<file path="src/rtl/matrix_c_uart_dump.sv">
// Result-BRAM read-back: walks addresses 0..NUM_WORDS-1 and ships each 32-bit
// word over an 8N1 UART line, least-significant byte first.
//
// state     | meaning
// ----------+---------------------------------------------------------------
// IDLE      | line idle high, waiting for start
// RD_REQ    | one-cycle BRAM read strobe at the current word address
// RD_WAIT   | BRAM_LATENCY cycles until bram_dout is valid, then capture it
// LOAD      | pick the current byte of the held word into the shift register
// TX_START  | start bit (low) for CLKS_PER_BIT cycles
// TX_DATA   | eight data bits, LSB first, CLKS_PER_BIT cycles each
// TX_STOP   | stop bit (high); next byte or next word
// NEXT      | advance word index or finish
// DONE      | one-cycle done pulse, busy drops, address returns to 0
module matrix_c_uart_dump #(
   parameter int NUM_WORDS    = 16,
   parameter int ADDR_W       = 4,
   parameter int BRAM_LATENCY = 2,
   parameter int CLKS_PER_BIT = 868
) (
   input  logic              clk,
   input  logic              reset,
   input  logic              start,
   output logic              bram_en,
   output logic [ADDR_W-1:0] bram_addr,
   input  logic [31:0]       bram_dout,
   output logic              uart_tx,
   output logic              busy,
   output logic              done
);

   localparam int CNT_W = (CLKS_PER_BIT > 1) ? $clog2(CLKS_PER_BIT) : 1;
   localparam logic [CNT_W-1:0]  BIT_LAST  = CNT_W'(CLKS_PER_BIT - 1);
   localparam logic [2:0]        LAT_LAST  = 3'(BRAM_LATENCY - 1);
   localparam logic [ADDR_W-1:0] WORD_LAST = ADDR_W'(NUM_WORDS - 1);

   typedef enum logic [3:0] {
      S_IDLE,
      S_RD_REQ,
      S_RD_WAIT,
      S_LOAD,
      S_TX_START,
      S_TX_DATA,
      S_TX_STOP,
      S_NEXT,
      S_DONE
   } state_t;

   state_t            state, state_nxt;
   logic [CNT_W-1:0]  clk_cnt;
   logic [2:0]        lat_cnt;
   logic [2:0]        bit_idx;
   logic [1:0]        byte_idx;
   logic [ADDR_W-1:0] word_idx;
   logic [31:0]       holding;
   logic [7:0]        shift;
   logic              in_frame;
   logic              bit_end;
   logic              lat_end;

   assign in_frame = (state == S_TX_START) || (state == S_TX_DATA) || (state == S_TX_STOP);
   assign bit_end  = in_frame && (clk_cnt == BIT_LAST);
   assign lat_end  = (state == S_RD_WAIT) && (lat_cnt == LAT_LAST);

   always_ff @(posedge clk or negedge reset) begin
      if (!reset) begin
         state <= S_IDLE;
      end else begin
         state <= state_nxt;
      end
   end

   always_comb begin
      state_nxt = state;
      case (state)
         S_IDLE:     if (start) state_nxt = S_RD_REQ;
         S_RD_REQ:   state_nxt = S_RD_WAIT;
         S_RD_WAIT:  if (lat_end) state_nxt = S_LOAD;
         S_LOAD:     state_nxt = S_TX_START;
         S_TX_START: if (bit_end) state_nxt = S_TX_DATA;
         S_TX_DATA:  if (bit_end && (bit_idx == 3'd7)) state_nxt = S_TX_STOP;
         S_TX_STOP:  if (bit_end) state_nxt = (byte_idx == 2'd3) ? S_NEXT : S_LOAD;
         S_NEXT:     state_nxt = (word_idx == WORD_LAST) ? S_DONE : S_RD_REQ;
         S_DONE:     state_nxt = S_IDLE;
         default:    state_nxt = S_IDLE;
      endcase
   end

   always_ff @(posedge clk or negedge reset) begin
      if (!reset) begin
         clk_cnt  <= '0;
         lat_cnt  <= '0;
         bit_idx  <= '0;
         byte_idx <= '0;
         word_idx <= '0;
         holding  <= '0;
         shift    <= '0;
      end else begin
         // Bit timer restarts at every bit boundary so frames never drift.
         if (in_frame) begin
            clk_cnt <= bit_end ? '0 : clk_cnt + CNT_W'(1);
         end else begin
            clk_cnt <= '0;
         end

         if (state == S_RD_WAIT) begin
            lat_cnt <= lat_cnt + 3'd1;
         end else begin
            lat_cnt <= '0;
         end

         if (lat_end) begin
            holding  <= bram_dout;
            byte_idx <= '0;
         end else if ((state == S_TX_STOP) && bit_end && (byte_idx != 2'd3)) begin
            byte_idx <= byte_idx + 2'd1;
         end

         if (state == S_LOAD) begin
            shift <= holding[{byte_idx, 3'b000} +: 8];
         end else if ((state == S_TX_DATA) && bit_end) begin
            shift <= {1'b0, shift[7:1]};
         end

         if (state == S_TX_DATA) begin
            if (bit_end) bit_idx <= bit_idx + 3'd1;
         end else begin
            bit_idx <= '0;
         end

         // Word index doubles as the BRAM address and parks at 0 once done.
         if ((state == S_IDLE) && start) begin
            word_idx <= '0;
         end else if (state == S_NEXT) begin
            word_idx <= (word_idx == WORD_LAST) ? '0 : word_idx + ADDR_W'(1);
         end
      end
   end

   assign bram_en   = (state == S_RD_REQ);
   assign bram_addr = word_idx;
   assign busy      = (state != S_IDLE) && (state != S_DONE);
   assign done      = (state == S_DONE);

   always_comb begin
      uart_tx = 1'b1;
      if (state == S_TX_START) begin
         uart_tx = 1'b0;
      end else if (state == S_TX_DATA) begin
         uart_tx = shift[0];
      end
   end

endmodule

</file>
<file path="config.mk">
export PLATFORM = ihp-sg13g2
export DESIGN_NAME = matrix_c_uart_dump
export DESIGN_NICKNAME = d
export VERILOG_FILES = /design/src/rtl/matrix_c_uart_dump.sv
export SDC_FILE = /design/constraint.sdc
export NUM_CORES = 1
export LEC_CHECK = 0
export ABC_AREA = 1
export BUFFER_PORTS_ARGS = -buffer_cell sg13g2_buf_2
export CORE_UTILIZATION = 57
export CTS_CLUSTER_DIAMETER = 40
export DETAILED_ROUTE_END_ITERATION = 8
export GPL_ROUTABILITY_DRIVEN = 0
export PLACE_DENSITY = 0.81
export SLEW_MARGIN = 40
export SYNTH_ARGS = -nofsm -noshare
export SYNTH_HDL_FRONTEND = slang
export SYNTH_SLANG_ARGS = --single-unit
</file>
<file path="constraint.sdc">
create_clock -name clk -period 1.3 [get_ports clk]
set_clock_uncertainty 0.2 [all_clocks]
set_input_delay 0.065 -clock clk [delete_from_list [all_inputs] [get_ports clk]]
set_output_delay 0.065 -clock clk [all_outputs]
set_load 0.02 [all_outputs]
</file>
# After elaboration in Yosys (flattened, before gate mapping)

Cells that the tools add are included.

$add $sub $neg: 5
Equal/unequal tests: 21
Shift operators: 1
Mux-type cells: 22
Reduce and logical (&&, ||, !) cells: 16

Operators by type and width:

| kind                  | count |
|---|---|
| $mux 4                | 9 |
| $pmux 4 s8            | 1 |
| $shiftx 32x6->8       | 1 |
| $mux 10               | 2 |
| $eq 4x3->1 const B    | 4 |
| $mux 8                | 2 |
| $mux 3                | 4 |
| $ne 2x2->1 const B    | 6 |
| $add 10x1->10 const B | 1 |
| $eq 10x10->1 const B  | 1 |
| $eq 4x2->1 const B    | 2 |
| $eq 4x4->1 const B    | 2 |
| $logic_and 1x1->1     | 8 |
| $add 3x1->3 const B   | 2 |
| $reduce_bool 2->1     | 3 |
| $reduce_and 5->1      | 1 |
| $add 4x1->4 const B   | 1 |
| $eq 4x1->1 const B    | 1 |
| $logic_not 4->1       | 1 |
| $mux 2                | 2 |
| $ne 4x4->1 const B    | 1 |
| $reduce_bool 4->1     | 1 |
| $eq 3x1->1 const B    | 1 |
| $eq 3x3->1 const B    | 1 |
| other kinds (5)       | 7 |

Register bits: 66
Input bits: 35
Output and inout bits: 8
Logic and storage cells: 73

# Logic depth before layout (Yosys ltp)

Gate-level depths: netlist of run 1.

Depth in word-level cells: 8
Gate-level depth with buffers: 9
Gate-level depth less buffers: 9

# Worst setup path after synthesis of run 1

OpenSTA, ideal clock, no wires.

Kind: register to register
From: register state[3]
To: register holding[8]
Library setup time: 0.118 ns
Data arrival time: 0.853 ns
Required time: 0.982 ns
Path slack: 0.129 ns
Cell stages (with the launch flop): 8
Buffers on the path: 2
Clock period less this slack: 1.171 ns
Cells stage by stage: dfrbpq_1 > nor2_2 > nand3_1 > inv_2 > nand2_2 > buf_8 > buf_16 > mux2_1

Cells in the longest elaborated chain, start to end: 2

Ends and longest elaborated chain:

| element                  | line | text |
|---|---|---|
| start: declaration       | 49   | `state_t state, state_nxt;` |
| start signal: assignment | 69   | `state <= state_nxt;` |
| $eq 4x2->1               | 63   | `assign lat_end = (state == S_RD_WAIT) && (lat_cnt == LAT_LAST);` |
| $logic_and 1x1->1        | 63   |  |
| end signal: assignment   | 113  | `holding <= bram_dout;` |
| end: declaration         | 55   | `logic [31:0] holding;` |

Every way passes these cells.
A chain may end at the register's enable or synchronous reset.

# Final worst setup path of run 1

From: register state[3]
To: register state[0]

Cells in the longest elaborated chain, start to end: 7
Elaborated cells between the ends (all ways): 20
Classes of those cells: 12 x eq/ne; 1 x mux; 7 x reduce/logical

Ends and longest elaborated chain:

| element                           | line   | text |
|---|---|---|
| $eq 4x3->1                        | 61, 75 |  |
| $logic_or 1x1->1 (2 in a row)     | 61     | `assign in_frame = (state == S_TX_START) \|\| (state == S_TX_DATA) \|\| (state == S_TX_STOP);` |
| $logic_and 1x1->1                 | 62     | `assign bit_end = in_frame && (clk_cnt == BIT_LAST);` |
| $logic_and 1x1->1                 | 81     | `S_TX_DATA: if (bit_end && (bit_idx == 3'd7)) state_nxt = S_TX_STOP;` |
| $ne 2x1->1 (no source line)       | -      |  |
| $reduce_and 5->1 (no source line) | -      |  |

Several ways; a longest one is shown, not always the timed one.

==> results of run 1 <==
==> power by group <==
part	total [mW]	switching, mW	internal (mW)
registers	3.57	0.216	3.36
clock network	1.57	0.615	0.959
logic	1.26	0.656	0.603
total	6.41	1.49	4.92
==> metal layers <==
metal / part of all wire [%] / GRT usage [%] / wire (um) / up-vias
Metal1: - / - / - / 1435
Metal5: 0 / 0 / 0 / -
Metal4: 6.9 / 0.535 / 842 / 0
Metal3: 39 / 12.8 / 4720 / 119
Metal2: 55 / 25.6 / 6670 / 1308
==> critical path, stage by stage, from the launching register on <==
cell and delay [ns]:
dfrbpq_2 0.21, nor2_2 0.09, nand3_1 0.14, buf_2 0.11
o21ai_1 0.15, nor2_2 0.10, buf_1 0.08, nand3_1 0.05
nand2b_1 0.06
==> layout by cell type, fill, tap and decap left out, types with 2 or more instances in the layout <==
cell           instances
and2_1                 2
o21ai_1                8
nor2_2                 8
a22oi_1                7
mux2_1                30
nor3_1                15
a21oi_1               10
buf_1                 33
inv_1                 37
dfrbpq_2               8
dfrbpq_1              58
dlygate4sd3_1         34
buf_4                  4
nor2b_1                4
nor3_2                 2
buf_2                 49
inv_2                  7
nand3_1               25
nand2_2               10
nand2b_1              17
buf_8                 22
nor2_1                28
nand2_1               55
==> state kept, by name (all words and copies together) (netlist names) <==
name,cells
lat_cnt,3
state,4
bit_idx,3
bram_addr,4
shift,8
holding,32
byte_idx,2
clk_cnt,10
==> what timing repair did <==
item                                    CTS  global route
hold buffers                             34             0
gates cloned                              0             0
endpoints found under the hold margin    56             0
setup buffers                             0            18
pin swaps                                 0            11
gates resized for setup                   3            41
endpoints found under the setup margin    8            52
==> logic make-up (layout without fill, tap and decap cells) <==
| kind of cell | Yosys count | after routing | synth area share (%) |
|---|---|---|---|
| AOI/OAI and AO/OA | 26 | 26 | 4.33 |
| xor gates and xnor gates | 1 | 1 | 0.250 |
| buffers and inverters | 37 | 188 | 6.09 |
| DFF | 66 | 66 | 55.6 |
| muxes | 30 | 30 | 9.36 |
| and+or+nand+nor | 171 | 171 | 24.3 |
==> worst paths after layout <==
check	end	cells past startpoint	slack [ns]	from
setup / recovery	state[0]$_DFFE_PN0P_	8	-0.008	state[3]$_DFFE_PN0P_
hold / removal	clk_cnt[0]$_DFF_PN0_	1	0.07	clk_cnt[0]$_DFF_PN0_
setup reg to reg	state[0]$_DFFE_PN0P_	8	-0.008	state[3]$_DFFE_PN0P_
hold reg to reg	clk_cnt[0]$_DFF_PN0_	1	0.07	clk_cnt[0]$_DFF_PN0_
max in group asynchronous	clk_cnt[4]$_DFF_PN0_	4	0.38	reset
min in group asynchronous	holding[23]$_DFFE_PN0P_	2	0.12	reset
==> cell type report <==
class | instances | area (um^2)
Inverter | 31 | 187
Sequential cell | 66 | 3250
Clock buffer | 17 | 392
Clock inverter | 14 | 76.2
Multi-Input combinational cell | 228 | 2290
Timing Repair Buffer | 126 | 1470
Fill cell | 361 | 2200
==> run metrics, run 1 <==
CTS tree=built; total chip power=6.41 mW; worst skew pair latency=0.34 ns; crit-path max FO=5; Worst EP arrival=1.33 ns; Post-synth top flop=dfrbpq_1; list of most frequent post-synthesis cells=dfrbpq_1, nand2_1, nor2_1; diode count=0; largest net degree at the start of global routing=17; antenna violations before repair=0; leakage=211 nW; gr usage total=9.32%; Final Hold Fails=0; design area=7660 um^2; Well Taps=0; Vias/cell=5.94; Tcrit/Tclk final=101%; Initial Util=59.0%; number of H-tree levels=4; unrepaired setup endpoints after global routing=yes; CTS Buffer Depth=2; share of post-route cells with drive strength above 1=23.9%; Unique masters post-synth=25; vias=2862; DIE WIDTH=136 um; worst IR drop on VDD=0.0106 V; Final Util=77.7%; core area=9860 um^2; Avg WL per Cell=25.4 um; syn_area_per_cell=17.6 um^2; setup_tns=-0.00837 ns; dpl cells=399; CP Launch Type=register; Worst Max-Slew Pin Slew=0.250 ns; Seq/Total Area, Yosys=55.6%; # Max-Cap Violations=0; final worst setup slack=-0.00837 ns; ANT nets after route=0; Rows=26; CP Class=register to register; vias in the first global route=2839; class of the worst hold path=register to register; synth warn=1; Final setup viols=1; Die Ht=136 um; initial drt markers=298; Synth area leaders=dfrbpq_1, mux2_1, nand2_1; die area=18500 um^2; Final Hold Slack=0.0661 ns; crit end category=register; Clk pin slew, worst setup/hold paths=0.03 ns; I/O pin cnt=43; first-pass GRT wire length=18600 um; TritonCTS Sinks=66; failing checks=max-fanout violations, negative setup slack; Synth top area share=55.6%; PD cells=837 nW/um^2; #FFs+latches synth=66; Non-Filler Instances=482; status=complete, but fails checks; Post-Place Cell Area=6280 um^2; max-fanout violation count=1; post-layout min period=1.31 ns; Setup Slack @ Placement=-0.0123 ns; Slew HR=90.0%; Detailed Place HPWL=7380 um; P&R area growth vs syn=31.7%; Post-Syn Instances=331; Synthesized Nets=366; # port buffers=42; CP Data Required Time=1.32 ns; Slew Viols, Final=0; residual overflow from global routing=0; count leader, synth=dfrbpq_1; first-pass iteration count of the detailed router=4; nets=505; Fmax=764 MHz; final wirelength=12200 um; Yosys top cell by area=dfrbpq_1; Mapped Area=5810 um^2; DRC Markers=0; clock root buffer=buf_4; clock buffer count from CTS=17
Note: power is estimated with default switching activity, not from simulation.
==> run 2, diff against run 1 <==
Settings changed: ABC_AREA 1 to default, CORE_MARGIN from default to 18, SETUP_SLACK_MARGIN from default to 0.2.
==> run 2 against run 1 <==
Compared with the run above: the run still ends with max-fanout violations, negative setup slack unresolved; utilization increased by 4.4 points; die area hardly changed; highest routed layer unchanged; critical endpoint is now shift[2]$_DFFE_PN0P_; setup slack got worse by 0.015 ns; final cell count down 12%; final area is 4.7% higher; non-clock buffer count rose by 24; register-to-register slack worse by 0.02 ns; clock-buffer cell count unchanged; power fell by 31%; synthesized area is 2.1% lower; critical path type unchanged; sequential share of layout area decreased by 1.8 points; synthesized cell count fell by 23%.
==> run metrics, run 2 <==
Synthesized Nets=291 (was 366); XOR/XNOR share of the synthesized area=4.59% (was 0.250%); worst skew pair latency=0.33 ns (was 0.34 ns); core area=9770 um^2 (was 9860 um^2); Unique masters post-synth=30 (was 25); number of flip-flops in the largest register=32 (unchanged); combinational family with the most area after synthesis=multiplexers (was simple AND/OR/NAND/NOR gates); final worst setup slack=-0.0239 ns (was -0.00837 ns); crit-path most repeated cell=mux2_1; Synth top area share=56.8% (was 55.6%); Worst Max-Slew Pin Slew=0.203 ns (was 0.250 ns); Vias/cell=5.88 (was 5.94); residual overflow from global routing=0 (unchanged); dpl cells=329 (was 399); Avg WL per Cell=26.3 um (was 25.4 um); Compound-Gate Fraction of Synth Area=2.36% (was 4.33%); post-layout min period=1.32 ns (was 1.31 ns); Mapped Area=5690 um^2 (was 5810 um^2); CP Data Required Time=1.31 ns (was 1.32 ns); Post-Place Cell Area=6360 um^2 (was 6280 um^2); synth warn=1 (unchanged); largest net degree at the start of global routing=17 (unchanged); crit-path leading delay family=simple AND/OR/NAND/NOR gates (unchanged); Final setup viols=2 (was 1); top flop regs=holding (32), clk_cnt (10), shift (8) (unchanged); PD cells=552 nW/um^2 (was 837 nW/um^2); Worst EP arrival=1.33 ns (about the same); initial drt markers=146 (was 298); Die Ht=136 um (about the same); CTS Buffer Depth=2 (unchanged); list of most frequent post-synthesis cells=dfrbpq_1, mux2_1, nor2_1 (was dfrbpq_1, nand2_1, nor2_1); worst path cell trace=nand2b_2, nor2_2, nand3_1, buf_8, mux2_1, mux2_1 (was nor2_2, nand3_1, buf_2, o21ai_1, nor2_2, buf_1, nand3_1, nand2b_1); Tcrit/Tclk final=102% (was 101%); worst r2r dst=shift[2]$_DFFE_PN0P_ (was state[0]$_DFFE_PN0P_); design area=8020 um^2 (was 7660 um^2); first-pass GRT wire length=17000 um (was 18600 um); Top reg by flops=holding (unchanged); nets=448 (was 505); ANT nets after route=0 (unchanged); Reg2Reg Launch Point=state[1]$_DFFE_PN0P_ (was state[3]$_DFFE_PN0P_); Well Taps=0 (unchanged); CP Class=register to register (unchanged); Fmax=755 MHz (was 764 MHz); crit-path max FO=8 (was 5); status=complete, but fails checks (unchanged); most common cell after layout, fill and taps aside=buf_2 (was dfrbpq_1); Crit path buffers/inverters=1 (was 2); share of post-route cells with drive strength above 1=32.2% (was 23.9%); fillers=317 (was 361); Initial Util=58.3% (was 59.0%); Clk pin slew, worst setup/hold paths=0.03 ns (about the same); internal reg-to-reg setup slack=-0.02 ns (was -0.008 ns); DRC Markers=0 (unchanged); Final Hold Fails=0 (unchanged); Slew HR=91.9% (was 90.0%); leakage=189 nW (was 211 nW); Post-synth top flop=dfrbpq_1 (unchanged); CTS tree=built (unchanged); die area=18500 um^2 (about the same); final wirelength=11200 um (was 12200 um); Non-Filler Instances=425 (was 482); Post-Syn Instances=256 (was 331); clock root buffer=buf_4 (unchanged); #FFs+latches synth=66 (unchanged); CP Launch Point=state[1]$_DFFE_PN0P_ (was state[3]$_DFFE_PN0P_); count leader, synth=dfrbpq_1 (unchanged); Detailed Place HPWL=6750 um (was 7380 um); antenna violations before repair=0 (unchanged); crit end category=register (unchanged); clock buffer count from CTS=17 (unchanged); CP peak stage delay=0.21 ns (about the same); Slew Viols, Final=0 (unchanged); most frequent cells in the layout=buf_2, dfrbpq_1, mux2_1 (was dfrbpq_1, nand2_1, buf_2); I/O pin cnt=43 (unchanged); R2R depth=6 (was 8); gr usage total=8.53% (was 9.32%); first-pass iteration count of the detailed router=4 (unchanged); DIE WIDTH=136 um (about the same); syn_area_per_cell=22.2 um^2 (was 17.6 um^2); Rows=26 (unchanged); worst IR drop on VDD=0.00581 V (was 0.0106 V); number of H-tree levels=4 (unchanged); worst setup path end=shift[2]$_DFFE_PN0P_ (was state[0]$_DFFE_PN0P_); vias in the first global route=2560 (was 2839); diode count=0 (unchanged); class of the worst hold path=primary input to register (was register to register); multiplexer share of the synthesized area=20.0% (was 9.36%); P&R area growth vs syn=40.8% (was 31.7%); slowest CP cell=dfrbpq_2 (unchanged); Yosys top cell by area=dfrbpq_1 (unchanged); # port buffers=42 (unchanged); CP Depth=6 (was 8); CP Launch Type=register (unchanged); failing checks=max-fanout violations, negative setup slack (unchanged); max-fanout violation count=1 (unchanged); TritonCTS Sinks=66 (unchanged); vias=2498 (was 2862); Seq/Total Area, Yosys=56.8% (was 55.6%); setup_tns=-0.0249 ns (was -0.00837 ns); # Max-Cap Violations=0 (unchanged); Simple-Gate Fraction of Synth Area=13.1% (was 24.3%); unrepaired setup endpoints after global routing=yes (unchanged); Synth area leaders=dfrbpq_1, mux2_1, mux4_1 (was dfrbpq_1, mux2_1, nand2_1)
==> run 2: power by group <==
part	internal [mW]	switching [mW]	total [mW]
Clock	0.957	0.590	1.55
Combinational	0.0934	0.0545	0.148
Sequential	2.73	0.00520	2.73
Total	3.78	0.650	4.43
==> run 2: area by class of cell <==
cell class	instances	area [um^2]	share of cell area (%)
Sequential cell	66	3260	40.6
Multi-Input combinational cell	170	2420	30.1
Clock inverter	14	76.2	0.950
Clock buffer	17	392	4.89
Inverter	8	43.5	0.543
Timing Repair Buffer	150	1830	22.9
==> run 2: metal layers <==
metal | part of all wire (%) | up-vias | routed length [um] | track usage, %
Metal2 | 58 | 1136 | 6480 | 23.9
Metal5 | 0 | - | 0 | 0
Metal4 | 5.7 | 0 | 631 | 0.129
Metal1 | - | 1284 | - | -
Metal3 | 36 | 78 | 4040 | 11.6
==> run 2: how the worst min path moves through the flow <==
stage | startpoint | cells after the start | to
finish | bram_dout[8] | 3 | holding[8]$_DFFE_PN0P_
global route | bram_dout[13] | 3 | holding[13]$_DFFE_PN0P_
CTS | bram_dout[30] | 3 | holding[30]$_DFFE_PN0P_
detailed placement | bram_dout[23] | 2 | holding[23]$_DFFE_PN0P_
global placement | bram_dout[2] | 2 | holding[2]$_DFFE_PN0P_
floorplan | reset | 0 | bit_idx[0]$_DFFE_PN0P_
==> run 2: through the flow <==
step           util [%]  setup WS [ns]  hold WS, ns  power, mW
6_report           82.1        -0.0239       0.0866       4.43
5_1_grt            82.1         -0.105       0.0602       4.57
4_1_cts            79.1         0.0372       0.0694       4.44
3_5_place_dp       65.1        -0.0226       0.0541       2.84
3_3_place_gp       65.1        0.00707       0.0537       2.84
2_1_floorplan         -         0.0587      -0.0380       2.77
==> run 2: logic make-up after synthesis <==
kind of cell,count (synthesis)
AO/OA/AOI/OAI,14
flip-flops,66
XOR/XNOR,18
AND/OR/NAND/NOR,84
buffers and inverters,20
multiplexers,54
==> run 2: worst reg2reg max path: cells and delay by family, from the launching register on <==
kind          cells  stage delay, ns
mux               2            0.28
flops             1            0.21
buf+inv           1            0.14
simple gates      3            0.38
==> run 2: repair_timing <==
| item | 4_1_cts | 5_1_grt |
|---|---|---|
| resized for setup | 33 | 36 |
| endpoints found under the hold margin | 64 | 0 |
| setup buffers | 18 | 13 |
| pin swaps | 22 | 15 |
| hold buffers | 34 | 0 |
| setup endpoints to repair | 66 | 66 |
| cloned | 0 | 0 |
==> run 3, diff against run 2 <==
Settings changed: ABC_AREA from default to 1, CELL_PAD_IN_SITES_DETAIL_PLACEMENT from default to 1, CELL_PAD_IN_SITES_GLOBAL_PLACEMENT from default to 2, CORE_UTILIZATION 57 to 39, CTS_CLUSTER_DIAMETER 40 to 60, PLACE_DENSITY 0.81 to default, PLACE_DENSITY_LB_ADDON from default to 0.1.
==> run 3 against run 2 <==
Compared with the run above: the flow finishes with violations (max-fanout violations); first-iteration DRC count down 26%; maximum frequency rose by 4.7%; register-to-register slack better by 0.09 ns; largest power group unchanged; non-clock buffer count grew 14; final cell count up 22%; power grew 51%; routed wire length increased by 11%; setup slack better by 0.060 ns.
==> run metrics, run 3 (synthesized netlist as in run 1, its figures left out) <==
Detailed Place HPWL=8120 um (was 6750 um); number of H-tree levels=4 (unchanged); Final setup viols=0 (was 2); class of the worst hold path=primary input to register (unchanged); top flop regs=holding (32), clk_cnt (10), shift (8) (unchanged); DRC Markers=0 (unchanged); max-fanout violation count=1 (unchanged); clock root buffer=buf_4 (unchanged); Final Hold Slack=0.0825 ns (was 0.0866 ns); nets=543 (was 448); final wirelength=12400 um (was 11200 um); PD cells=802 nW/um^2 (was 552 nW/um^2); most frequent cells in the layout=buf_2, dfrbpq_1, buf_1 (was buf_2, dfrbpq_1, mux2_1); failing checks=max-fanout violations (was max-fanout violations, negative setup slack); vias in the first global route=3078 (was 2560); total chip power=6.70 mW (was 4.43 mW); Well Taps=0 (unchanged); Top reg by flops=holding (unchanged); antenna violations before repair=0 (unchanged); Slew HR=89.9% (was 91.9%); Tcrit/Tclk final=97.2% (was 102%); CTS tree=built (unchanged); CP peak stage delay=0.21 ns (about the same); first-pass GRT wire length=19800 um (was 17000 um); Avg WL per Cell=23.9 um (was 26.3 um); gr usage total=7.13% (was 8.53%); residual overflow from global routing=0 (unchanged); Net Sw Frac=23.4% (was 14.7%); initial drt markers=108 (was 146); TritonCTS Sinks=66 (unchanged); # port buffers=42 (unchanged); worst path cell trace=buf_8, nor2_2, nand2b_1, nor2_1, buf_2 (was nand2b_2, nor2_2, nand3_1, buf_8, mux2_1, mux2_1); Comb pwr share=23.4% (was 3.3%); Fmax=791 MHz (was 755 MHz); crit end category=output port (was register); WL Metal4=187 um (was 631 um); Rows=32 (was 26); share of post-route cells with drive strength above 1=33.3% (was 32.2%); CP Class=register to output port (was register to register); leakage=416 nW (was 189 nW); CTS Buffer Depth=2 (unchanged); CP Launch Type=register (unchanged); clock buffer count from CTS=17 (unchanged); Non-Filler Instances=520 (was 425); Metal2 wire length=7540 um (was 6480 um); Metal3 wire length=4690 um (was 4040 um); Int Power=5.13 mW (was 3.78 mW); sequential power share=53.0% (was 61.7%); die area=25000 um^2 (was 18500 um^2); P_sw=1.57 mW (was 0.650 mW); CP Data Required Time=1.03 ns (was 1.31 ns); I/O pin cnt=43 (unchanged); slowest CP cell=dfrbpq_2 (unchanged); Die Ht=158 um (was 136 um); Initial Util=39.6% (was 58.3%); core area=14700 um^2 (was 9770 um^2); DIE WIDTH=158 um (was 136 um); Crit path buffers/inverters=2 (was 1); Final Hold Fails=0 (unchanged); Vias/cell=5.36 (was 5.88); fillers=943 (was 317); post-layout min period=1.26 ns (was 1.32 ns); first-pass iteration count of the detailed router=4 (unchanged); Slew Viols, Final=0 (unchanged); # Max-Cap Violations=0 (unchanged); status=complete, but fails checks (unchanged); unrepaired setup endpoints after global routing=yes (unchanged); diode count=0 (unchanged); Final Util=56.9% (was 82.1%); crit-path leading delay family=simple AND/OR/NAND/NOR gates (unchanged); ANT nets after route=0 (unchanged); crit-path max FO=3 (was 8); Worst Max-Slew Pin Slew=0.252 ns (was 0.203 ns); worst skew pair latency=0.34 ns (was 0.33 ns); largest net degree at the start of global routing=17 (unchanged); number of flip-flops in the largest register=32 (unchanged); worst IR drop on VDD=0.00990 V (was 0.00581 V); Clk pin slew, worst setup/hold paths=0.03 ns (about the same); Worst EP arrival=1.00 ns (was 1.33 ns); Clk network pwr share=23.6% (was 34.9%); P&R area growth vs syn=43.7% (was 40.8%); most common cell after layout, fill and taps aside=buf_2 (unchanged); vias=2786 (was 2498); dpl cells=413 (was 329)
run 3: changes by cell type in the layout (fill, tap and decap cells not counted), moves of 9 or more:
| cell | before | now |
|---|---|---|
| xnor2_1 | 9 | 0 |
| nand2b_1 | 3 | 17 |
| nand2_1 | 6 | 43 |
| nand3_1 | 6 | 25 |
| nand2_2 | 6 | 22 |
| inv_1 | 22 | 34 |
| buf_1 | 41 | 51 |
| mux2_1 | 46 | 30 |
run 3: final timing paths:
kind	startpoint	endpoint	slack [ns]	cells after the start
max	state[0]$_DFFE_PN0P_	done	0.04	5
min	bram_dout[10]	holding[10]$_DFFE_PN0P_	0.08	3
max reg2reg	state[0]$_DFFE_PN0P_	shift[1]$_DFFE_PN0P_	0.07	8
min reg2reg	lat_cnt[0]$_DFF_PN0_	lat_cnt[0]$_DFF_PN0_	0.09	1
max in group asynchronous	reset	bram_addr[3]$_DFFE_PN0P_	0.38	4
min in group asynchronous	reset	shift[6]$_DFFE_PN0P_	0.13	2
run 3: worst reg2reg max path: cells and delay by family, from the launching register on:
family / cells / stage delay (ns)
simple gates: 6 / 0.48
buf+inv: 2 / 0.21
flops: 1 / 0.22
run 3: power groups by stage:
stage	logic, mW	registers, mW	clock network [mW]
5_1_grt	1.74	3.60	1.70
2_1_floorplan	0.679	3.54	0
3_3_place_gp	1.07	3.55	0
4_1_cts	1.38	3.55	1.60
6_report	1.57	3.55	1.58
3_5_place_dp	1.08	3.56	0
run 3: through the flow:
| step | TNS (ns) | setup WS, ns | area (um^2) |
|---|---|---|---|
| after floorplan | 0 | 0.139 | 5840 |
| after global placement | 0 | 0.0307 | 6440 |
| after detailed placement | 0 | 0.0164 | 6440 |
| after CTS | 0 | 0.0626 | 8080 |
| after global routing | -0.260 | -0.0516 | 8350 |
| final | 0 | 0.0359 | 8350 |
run 3: final cells by class:
class / instances / area, um^2 / area share, %
inverter: 31 / 200 / 2.39
clock inverter: 14 / 76.2 / 0.912
clock buffer: 17 / 392 / 4.69
timing repair buffer: 164 / 1990 / 23.8
multi-input combinational: 228 / 2450 / 29.3
sequential: 66 / 3250 / 38.9
run 3: what timing repair did:
action,CTS,global route
pin swaps,16,23
resized for setup,57,39
hold endpoints to repair,48,0
setup endpoints to repair,63,66
hold buffers,34,0
setup buffers,34,8
run 3: layer usage:
metal | track usage [%] | up-vias | part of all wire [%]
Metal1 | - | 1513 | -
Metal2 | 19.5 | 1251 | 61
Metal3 | 10.1 | 22 | 38
Metal4 | 0 | 0 | 1.5
Metal5 | 0 | - | 0
